`src/rtl/reg_wb_arbiter.sv`:
```
// Two-port register-file write-back arbiter with a load scoreboard.
// Port A is the execute stage, port B the load unit; B write-backs retire pending loads.
module reg_wb_arbiter #(
  parameter int PRIO_MODE = 0
) (
  input  logic        clk,
  input  logic        reset,
  input  logic        a_valid,
  input  logic [4:0]  a_addr,
  input  logic [31:0] a_data,
  output logic        a_ready,
  input  logic        b_valid,
  input  logic [4:0]  b_addr,
  input  logic [31:0] b_data,
  output logic        b_ready,
  input  logic        issue_en,
  input  logic [4:0]  issue_addr,
  input  logic [4:0]  rs1_addr,
  input  logic [4:0]  rs2_addr,
  input  logic        rs1_used,
  input  logic        rs2_used,
  output logic        stall,
  output logic        write_en,
  output logic [4:0]  write_addr,
  output logic [31:0] write_value,
  output logic        any_pending
);

  // last_grant: 0 = A, 1 = B
  logic        last_grant_q, last_grant_d;
  logic        write_en_q, write_en_d;
  logic [4:0]  write_addr_q, write_addr_d;
  logic [31:0] write_value_q, write_value_d;
  logic [31:0] pending_q, pending_d;

  logic        grant_a, grant_b, xfer;
  logic [4:0]  sel_addr;
  logic [31:0] sel_data;

  always_comb begin
    grant_a = 1'b0;
    grant_b = 1'b0;
    if (!reset) begin
      if (a_valid && b_valid) begin
        if (PRIO_MODE == 1 || !last_grant_q) grant_b = 1'b1;
        else                                 grant_a = 1'b1;
      end else begin
        grant_a = a_valid;
        grant_b = b_valid;
      end
    end
  end

  assign xfer     = grant_a | grant_b;
  assign sel_addr = grant_b ? b_addr : a_addr;
  assign sel_data = grant_b ? b_data : a_data;

  always_comb begin
    last_grant_d  = xfer ? grant_b : last_grant_q;
    write_en_d    = xfer && (sel_addr != 5'd0);
    write_addr_d  = xfer ? sel_addr : write_addr_q;
    write_value_d = xfer ? sel_data : write_value_q;
    // Clear before set so a same-cycle issue to the retiring register stays pending.
    pending_d = pending_q;
    if (grant_b) pending_d[b_addr] = 1'b0;
    if (issue_en && issue_addr != 5'd0) pending_d[issue_addr] = 1'b1;
  end

  always_ff @(posedge clk) begin
    if (reset) begin
      last_grant_q  <= 1'b0;
      write_en_q    <= 1'b0;
      write_addr_q  <= 5'd0;
      write_value_q <= 32'd0;
      pending_q     <= 32'd0;
    end else begin
      last_grant_q  <= last_grant_d;
      write_en_q    <= write_en_d;
      write_addr_q  <= write_addr_d;
      write_value_q <= write_value_d;
      pending_q     <= pending_d;
    end
  end

  assign a_ready     = grant_a;
  assign b_ready     = grant_b;
  assign stall       = (rs1_used && pending_q[rs1_addr]) || (rs2_used && pending_q[rs2_addr]);
  assign any_pending = |pending_q;
  assign write_en    = write_en_q;
  assign write_addr  = write_addr_q;
  assign write_value = write_value_q;

endmodule

```
`config.mk`:
```
export PLATFORM = asap7
export DESIGN_NAME = reg_wb_arbiter
export DESIGN_NICKNAME = d
export VERILOG_FILES = /design/src/rtl/reg_wb_arbiter.sv
export SDC_FILE = /design/constraint.sdc
export NUM_CORES = 1
export LEC_CHECK = 0
export BUFFER_PORTS_ARGS = -buffer_cell BUFx2_ASAP7_75t_R
export CORE_MARGIN = 1.5
export CORE_UTILIZATION = 30
export CORNER = WC
export CTS_BUF_LIST = BUFx4_ASAP7_75t_R BUFx8_ASAP7_75t_R BUFx16f_ASAP7_75t_R
export DETAILED_ROUTE_END_ITERATION = 8
export GPL_TIMING_DRIVEN = 0
export HOLD_SLACK_MARGIN = 12.0
export SETUP_SLACK_MARGIN = 2.0
export SYNTH_ARGS = -nofsm -noshare
export SYNTH_HDL_FRONTEND = slang
export SYNTH_SLANG_ARGS = --single-unit
```
`constraint.sdc`:
```
# times in ps, capacitances in fF
create_clock -name clk -period 400 [get_ports clk]
set_input_delay 60 -clock clk [delete_from_list [all_inputs] [get_ports clk]]
set_output_delay 60 -clock clk [all_outputs]
set_load 1 [all_outputs]
```
# After elaboration in Yosys (flattened, before gate mapping)
# Index checks and enable logic that the tools add are counted.
# Widths: inputs -> output; s select.
# totals
regBits	71
latchBits	0
mem_bits_rw	0
mem_bits_ro	0
input_bits	96
out_inout_bits	42
word_cells	44
memories	0
# classes
n_addsub	0
multipliers	0
div	0
magnitude_cmp	6
eq_ne	0
n_shift	0
n_mux	18
bitwise_logic	4
reduce_logical	11
# ops
cell	n
$mux 32	3
$and 32x32->32	1
$not 32->32	1
$or 32x32->32	1
$reduce_or 32->1	1
$lt 5x6->1 const B	4
$bmux 1 s5	2
$demux 1 s5	2
$ge 5x1->1 const B	2
$mux 1	10
$reduce_bool 5->1	2
$logic_and 1x1->1	7
$mux 5	1
$logic_or 1x1->1	1
$or 1x1->1	1

# Longest topological paths before layout
# Gate-level depths: netlist (run 1).
# logic_depth
ltp_word	9
mapped_depth	10
mapped_depth_nobuf	8

# Worst setup path before layout (run 1)
# OpenSTA, ideal clock, no wires.
# synth_timing
path_kind	reg2out
from	register pending_q[30]
to	output port stall
arrival_ps	373.6
required_time_ps	340.0
path_slack_ps	-33.6
path_stages_with_launch	8
path_buffers	1
path_cell_list	DFFHQNx1 > NAND2x1 > OA21x2 > AO32x1 > OR5x1 > OA211x2 > AO32x1 > BUFx3
# synth_between
elab_chain_cells	4
word_cells_on_any_way	7
classes_between	4 x mux; 3 x reduce/logical
# synth_lines
item	line	source
start, declared	34	logic [31:0] pending_q, pending_d;
start signal, assigned	81	pending_q <= pending_d;
$bmux 1 s5	87	assign stall = (rs1_used && pending_q[rs1_addr]) || (rs2_used && pending_q[rs2_addr]);
$mux 1 (implied by the code)	87	
$logic_and 1x1->1	87	
$logic_or 1x1->1 (*)	87	
end, declared	22	output logic stall,
# Every way passes the cells marked *; elsewhere a longest branch is shown, timed or not. The select of a mux whose other input is x is not followed.

# Final worst setup path (run 1)
# Same ends and word-level chain as after synthesis.

==> impl_metrics.ini, run 1 <==
[outcome]
status = finished, violations left
failed_checks = setup timing

[worst_setup_path]
path_depth = 8
path_buf_inv = 2
path_cells = BUFx3, NAND2x1, OA211x2, OR3x1, AND3x1, OR3x1, AO32x1, BUFx3
cp-start-kind = flop
r2r_slack_ps = 35
endpoint = stall
worst_setup_path_end_kind = primary output
required_ps = 340
critPathLaunch = pending_q[30]$_SDFF_PP0_
rr_endpoint = write_en$_SDFF_PP0_
cp_top_family = simple AND/OR/NAND/NOR gates
r2r_start = last_grant_q$_SDFFE_PP0P_
max_stage_delay_ps = 97
critPathSlowestCell = DFFHQNx1
path_class = flop to primary output
reg2reg_depth = 8
cp.arrival_ps = 481
critPathMaxFanout = 3

[yosys]
post_synth_num_cell_types = 23
synth-simple-area-share = 0.274
avgSynthCellArea_sq_um = 0.110
synth_warnings = 1
synth_compound_area_frac = 0.279
synth_top_area_cell = DFFHQNx1
ys_seq_area_frac = 0.313
synth_top_area_frac = 0.313
ys_seq_elements = 71
synth.area.top_cells = DFFHQNx1 31%, OA211x2 12%, AO21x1 9.4%
synthAdderAreaFrac = 0
syn_nets = 696
netlist_instances = 600
yosys.area_share.xor_xnor = 0
synth_comb_area_leader = compound AO/OA/AOI/OAI gates
syn_area_sq_um = 66.0

[floorplan]
die_y_um = 17.8
coreArea_sq_um = 216
std_cell_rows = 54
start_util = 0.306
die_w_um = 17.8
dieArea_sq_um = 318
io_pins = 138

[hold_path]
hold_path.class = input port to flop

[grt]
grt_pass1_wl_mm = 2.69
grt_max_degree = 13
gr-total-overflow = 0
grt_usage = 0.0656
first_global_vias = 5249

[final_layout]
n_antenna_cell = 0
drive_gt1_frac = 0.506
area_growth_pct = 24.2
utilization = 0.380
final_cells = 873
mostFrequentLayoutCell = BUFx2
final_cell_mix = 204 x BUFx2, 74 x INVx1, 71 x NAND2x1, 71 x AO21x1, 71 x DFFHQNx1
fin_nets = 856

[timing]
rsz0062_at_grt = yes
final-setup-viol-count = 2
holdWs_ps = 28.9
relSlewSlack = 0.643
fmax_mhz = 1850
slew_viol_final = 0
period_needed_ps = 541
fin_ws_ps = -141
timing.final.crit_share = 1.35
finalHoldViolCount = 0
clock_skew_ps = 6.23
tightest_slew_ps = 114

[placed_design]
place_congestion = 0.567
dp.cells = 844
pre_cts_ws_ps = -104
dpl.hpwl_mm = 1.41
port_buffers = 136

[routing]
wirelength_mm = 1.75
via_count = 5592
drt.antenna.violating_nets = 0
drt_first_pass_iters = 4
drc = 0
viasPerCell = 6.41
drt_iter0_drc = 164
avgRoutedWirePerCell_um = 2.00

[power]
vdd_drop_max_uv = 1680
powerDensity_nw_per_um2 = 4960
p_leak_nw = 1060

[cts]
clock_path_buffers = 2
cts_buffers = 9
clockRootBuffer = BUFx4
clk_latency_ps = 92
h-tree-depth = 3
clock-sinks = 71
cts_tree = built
path_clk_slew_ps = 35

[job]
cap_violations = 0
-- sequential cells by signal (all words and copies together), names as in the netlist --
signal / cells
last_grant_q: 1
pending_q: 32
write_addr: 5
write_en: 1
write_value: 32
-- worst min-delay path, delay by kind of cell --
kind,cells,cell delay (ps)
simple gates,2,30
buf+inv,1,28
compound gates,1,28
-- stage by stage --
stage	TNS (ps)	area (sq um)	total power, mW
floorplan	-28.8	66.0	0.258
global placement	-364	79.1	0.291
detailed placement	-414	79.1	0.291
CTS	-267	81.8	0.410
global route	-284	82.1	0.421
finish	-246	82.1	0.407
-- where the power goes --
part,total [mW],internal (mW),switching (mW)
clock network,0.121,0.0610,0.0604
logic,0.105,0.0586,0.0453
registers,0.181,0.175,0.00592
-- area by class of cell --
class / instances / area [sq um]
well taps: 108 / 3.15
inverters: 78 / 3.48
fillers: 1134 / 134
multi-input cells: 382 / 36.5
clock buffers: 12 / 1.59
clock inverters: 4 / 0.292
flip-flops and latches: 71 / 20.7
plain buffers: 68 / 5.26
repair buffers: 150 / 11.1
-- synthesized netlist by cell type, drive strengths merged --
master  instances
AOI211          1
OAI21           2
OA211          69
OR5             4
AND4            5
DFFHQN         71
NOR2           37
AO32            2
INV            78
AO21           71
AND5            4
OR3            22
AND3           16
OA22            1
OA21           33
BUF            69
AND2           44
NAND2          71
-- routing by layer --
layer	track usage	vias up	wire [um]
M7	0	-	0
M6	0	8	0
M5	0.0401	10	166
M4	0.0199	109	124
M3	0.123	290	766
M2	0.141	2873	692
M1	-	2302	-
-- cell families after synthesis --
| group | count (synthesis) |
|---|---|
| and+or+nand+nor | 203 |
| DFF | 71 |
| AOI/OAI and AO/OA | 179 |
| buffers and inverters | 147 |
-- timing repair --
action,CTS,global route
endpoints found under the setup margin,4,3
pin swaps,10,8
setup buffers,9,2
hold buffers,3,0
gates resized for setup,3,0
endpoints found under the hold margin,3,0
-- worst min-delay path by stage --
stage                        from                         to  cells after the start
after CTS                 b_valid  last_grant_q$_SDFFE_PP0P_                      4
after global routing      b_valid  last_grant_q$_SDFFE_PP0P_                      4
after global placement      reset    pending_q[0]$_SDFF_PP0_                      2
final                     b_valid  last_grant_q$_SDFFE_PP0P_                      4
after detailed placement    reset    pending_q[0]$_SDFF_PP0_                      2
after floorplan             reset    pending_q[0]$_SDFF_PP0_                      2
Note: power is estimated with default switching activity, not from simulation.
==> run 2, diff against run 1 <==
- ABC_AREA: default -> 1
==> impl_metrics.ini, run 2 <==
[worst_setup_path]
path_class = flop to primary output
r2r_start = last_grant_q$_SDFFE_PP0P_
cp-start-kind = flop
critPathMaxFanout = 4
critPathLaunch = pending_q[15]$_SDFF_PP0_
worst_setup_path_end_kind = primary output
reg2reg_depth = 8
required_ps = 340
cp.arrival_ps = 394

[hold_path]
hold_path.class = input port to flop
min_from = a_data[13]
worstHoldPathCells = 3

[final_layout]
n_antenna_cell = 0
final_cell_mix = 174 x BUFx2, 71 x OA21x2, 71 x AOI21x1, 71 x DFFHQNx1, 68 x AO21x1
mostFrequentLayoutCell = BUFx2
drive_gt1_frac = 0.393
area_growth_pct = 23.9
fin_nets = 847

[timing]
relSlewSlack = 0.695
rsz0062_at_grt = yes
fmax_mhz = 2200
fin_ws_ps = -53.6
fin_setup_tns_ps = -106
period_needed_ps = 454
finalHoldViolCount = 0
timing.final.crit_share = 1.13
tightest_slew_ps = 97.7
clock_skew_ps = 5.63
final-setup-viol-count = 2
slew_viol_final = 0

[routing]
m4_length_um = 259
avgRoutedWirePerCell_um = 2.07
wl_m2_um = 703
wl_m3_um = 770
drt.antenna.violating_nets = 0
drt_first_pass_iters = 4
drc = 0
drt_iter0_drc = 149
via_count = 5524
viasPerCell = 6.38
wirelength_mm = 1.80

[grt]
grt_usage = 0.0678
first_global_vias = 5401
grt_max_degree = 14
gr-total-overflow = 0
grt_pass1_wl_mm = 2.79

[power]
powerDensity_nw_per_um2 = 4770
p_leak_nw = 1040
vdd_drop_max_uv = 1500

[yosys]
synthArstFlopShare = 0
synth_commonest_cells = 71 x AOI21x1, 71 x DFFHQNx1, 71 x OA21x2
avgSynthCellArea_sq_um = 0.115
synth_top_area_frac = 0.306
synth_ff_type = DFFHQNx1
post_synth_num_cell_types = 23
ys_seq_area_frac = 0.306
netlist_instances = 589
syn_nets = 685
synth.area.top_cells = DFFHQNx1 31%, AOI21x1 12%, OA21x2 11%
synth_warnings = 1
syn_area_sq_um = 67.7
ys_seq_elements = 71
synth_top_area_cell = DFFHQNx1

[placed_design]
port_buffers = 130
dpl.hpwl_mm = 1.43
pre_cts_ws_ps = -46.4
place_congestion = 0.551

[cts]
cts_buffers = 9
clk_latency_ps = 93
clock-sinks = 71
clockRootBuffer = BUFx4
path_clk_slew_ps = 41
clock_path_buffers = 2
cts_tree = built
h-tree-depth = 3

[floorplan]
coreArea_sq_um = 222
dieArea_sq_um = 325
io_pins = 138
start_util = 0.305
die_y_um = 18.0
die_w_um = 18.0
std_cell_rows = 55

[outcome]
status = finished, violations left
failed_checks = setup timing

[job]
cap_violations = 0
run 2: metal layers:
metal,track usage,part of all wire,up-vias
M1,-,-,2309
M2,0.144,0.39,2856
M3,0.121,0.43,291
M4,0.0507,0.14,68
M5,0.0190,0.035,0
M6,0,0,0
M7,0,0,-
run 2: worst max-delay path, cell delays in order, from the launching register on:
cell	delay, ps
DFFHQNx1	107
NOR2x1	34
OAI21x1	25
AOI21x1	20
OAI21x1	26
AOI21x1	21
OAI21x1	22
NAND2x1	16
BUFx3	28
run 2: cell type report:
class,instances,area [sq um]
fillers,1203,138
repair buffers,151,11.1
inverters,63,2.96
multi-input cells,413,40.6
flip-flops and latches,71,20.7
clock inverters,6,0.744
clock buffers,10,1.02
well taps,110,3.21
plain buffers,42,3.50
run 2: worst paths after layout:
check | to | slack, ps
max | stall | -54
max reg2reg | pending_q[28]$_SDFF_PP0_ | 25
min reg2reg | write_addr[2]$_SDFFE_PP0P_ | 99
min | write_value[13]$_SDFFE_PP0P_ | 25
run 2: timing repair:
action                                  in CTS  in global routing
endpoints found under the hold margin        7                  0
pin swaps                                   14                  7
hold buffers                                 5                  0
setup buffers                               14                  2
resized for setup                            4                  1
cloned                                       0                  0
endpoints found under the setup margin      32                 26
run 2: cells by family (layout without fill, tap and decap cells):
family	after synthesis	after routing	share of synthesized area
AO/OA/AOI/OAI	241	241	0.371
buffers and inverters	105	272	0.0947
flip-flops	71	71	0.306
AND/OR/NAND/NOR	172	172	0.228
run 2: per-stage QoR:
stage,instances,hold WS [ps],power [mW],instance area (sq um),util
finish,866,24.8,0.400,83.9,0.378
global route,866,18.0,0.415,83.9,0.378
CTS,864,20.6,0.403,83.7,0.377
detailed placement,829,85.1,0.299,80.4,0.362
global placement,829,84.8,0.298,80.4,0.362
floorplan,589,78.1,0.265,67.7,-
run 2: power breakdown:
part / internal, mW / leakage [nW] / total, mW / switching (mW)
sequential: 0.177 / 190 / 0.182 / 0.00388
clock: 0.0416 / 25.1 / 0.107 / 0.0651
combinational: 0.0550 / 829 / 0.112 / 0.0557
total: 0.274 / 1040 / 0.400 / 0.125
==> run 3, diff against run 2 <==
- HOLD_SLACK_MARGIN: 12.0 -> 6.0
- REMOVE_ABC_BUFFERS: default -> 1
- SETUP_SLACK_MARGIN: 2.0 -> default
==> impl_metrics.ini, run 3 (synthesis gave the netlist of run 2 again) <==
[worst_setup_path]
cp.arrival_ps = 393
rr_endpoint = write_addr[3]$_SDFFE_PP0P_
path_depth = 8
reg2reg_depth = 9
max_stage_delay_ps = 112
path_cells = NOR2x1, OAI21x1, AOI21x1, OAI21x1, AOI21x1, OAI21x1, NAND2x1, BUFx3
required_ps = 340
critPathMaxFanout = 4
path_buf_inv = 1
critPathLaunch = pending_q[23]$_SDFF_PP0_
r2r_slack_ps = 16
endpoint = stall
worst_setup_path_end_kind = primary output
cp-start-kind = flop
cp_top_family = flip-flops
cp_common_cell = OAI21x1
r2r_start = last_grant_q$_SDFFE_PP0P_
path_class = flop to primary output
critPathSlowestCell = DFFHQNx1

[routing]
m4_length_um = 281
avgRoutedWirePerCell_um = 2.24
drc = 0
viasPerCell = 6.67
drt_iter0_drc = 77
wl_m2_um = 712
wirelength_mm = 1.89
via_count = 5621
wl_m3_um = 823
drt.antenna.violating_nets = 0
drt_first_pass_iters = 2

[power]
clkPwrFrac = 0.329
switching_share = 0.296
p_int_uw = 309
vdd_drop_max_uv = 1930
power_uw = 441
p_leak_nw = 1060
power.share.combinational = 0.260
powerDensity_nw_per_um2 = 5240
switchingPower_uw = 131
p_seq_frac = 0.411

[floorplan]
io_pins = 138
dieArea_sq_um = 325
start_util = 0.305
std_cell_rows = 55
die_y_um = 18.0
coreArea_sq_um = 222
die_w_um = 18.0

[final_layout]
mostFrequentLayoutCell = BUFx2
ff_latch_area_sq_um = 20.7
multiInputGateArea_sq_um = 40.9
final_cell_area_sq_um = 84.1
fin_nets = 824
drive_gt1_frac = 0.372
nFillCells = 1147
final_cell_mix = 144 x BUFx2, 71 x OA21x2, 71 x AOI21x1, 71 x DFFHQNx1, 68 x AO21x1
n_antenna_cell = 0
area_growth_pct = 24.2
utilization = 0.379

[cts]
clock_path_buffers = 2
path_clk_slew_ps = 41
clockRootBuffer = BUFx4
clk_latency_ps = 92
cts_buffers = 9
h-tree-depth = 3
clock-sinks = 71
cts_tree = built

[timing]
timing.final.crit_share = 1.13
holdWs_ps = 19.4
relSlewSlack = 0.486
tightest_slew_ps = 165
fin_ws_ps = -53.1
clock_skew_ps = 4.45
rsz0062_at_grt = yes
period_needed_ps = 453
final-setup-viol-count = 2
finalHoldViolCount = 0
slew_viol_final = 0
fmax_mhz = 2210

[placed_design]
pre_cts_ws_ps = -398
dpl.hpwl_mm = 1.36
place_congestion = 0.554
place_area_sq_um = 78.7
port_buffers = 137

[grt]
grt_max_degree = 20
gr-total-overflow = 0
first_global_vias = 5217
grt_pass1_wl_mm = 2.85
grt_usage = 0.0695

[outcome]
status = finished, violations left
failed_checks = setup timing

[hold_path]
hold_path.class = input port to flop

[job]
cap_violations = 0
## run 3: worst min-delay path: cells and delay by family
| kind | cells | cell delay [ps] |
|---|---|---|
| AO/OA/AOI/OAI | 2 | 42 |
| buffers and inverters | 1 | 32 |
## run 3: worst min-delay path by stage
stage	from	end	slack (ps)	cells after the start
after floorplan	reset	pending_q[10]$_SDFF_PP0_	51	1
after global placement	write_addr[2]$_SDFFE_PP0P_	write_addr[2]$_SDFFE_PP0P_	98	2
after detailed placement	write_addr[3]$_SDFFE_PP0P_	write_addr[3]$_SDFFE_PP0P_	99	2
after CTS	reset	write_addr[3]$_SDFFE_PP0P_	16	3
after global routing	reset	write_addr[3]$_SDFFE_PP0P_	14	3
final	reset	write_addr[2]$_SDFFE_PP0P_	19	3
## run 3: per-layer routing
| metal | GRT usage | up-vias | share of wire |
|---|---|---|---|
| M6 | 0 | 0 | 0 |
| M2 | 0.146 | 2974 | 0.38 |
| M5 | 0.0195 | 0 | 0.037 |
| M3 | 0.126 | 324 | 0.44 |
| M7 | 0 | - | 0 |
| M1 | - | 2265 | - |
| M4 | 0.0522 | 58 | 0.15 |
## run 3: cell type report
class | instances | share of cell area
Tap cell | 110 | 0.0381
Inverter | 63 | 0.0388
Multi-Input combinational cell | 415 | 0.486
Sequential cell | 71 | 0.246
Timing Repair Buffer | 165 | 0.158
Clock buffer | 12 | 0.0224
Timing Repair inverter | 3 | 0.00329
Clock inverter | 4 | 0.00745
## run 3: what timing repair did
item	4_1_cts	5_1_grt
hold buffers	3	0
setup buffers	15	3
pin swaps	9	8
setup endpoints to repair	57	39
gates cloned	6	0
hold endpoints to repair	7	0
gates resized for setup	31	9
## run 3: power by group through the flow
| stage | sequential, mW | clock (mW) | combinational (mW) |
|---|---|---|---|
| after CTS | 0.181 | 0.147 | 0.115 |
| final | 0.181 | 0.145 | 0.115 |
| after floorplan | 0.188 | 0 | 0.0646 |
| after global routing | 0.182 | 0.151 | 0.121 |
| after global placement | 0.188 | 0 | 0.105 |
| after detailed placement | 0.188 | 0 | 0.107 |
## run 3: per-stage QoR
stage	std cells	setup TNS [ps]
floorplan	547	-11464
global placement	794	-33967
detailed placement	801	-18600
CTS	840	-108
global route	843	-137
finish	843	-100
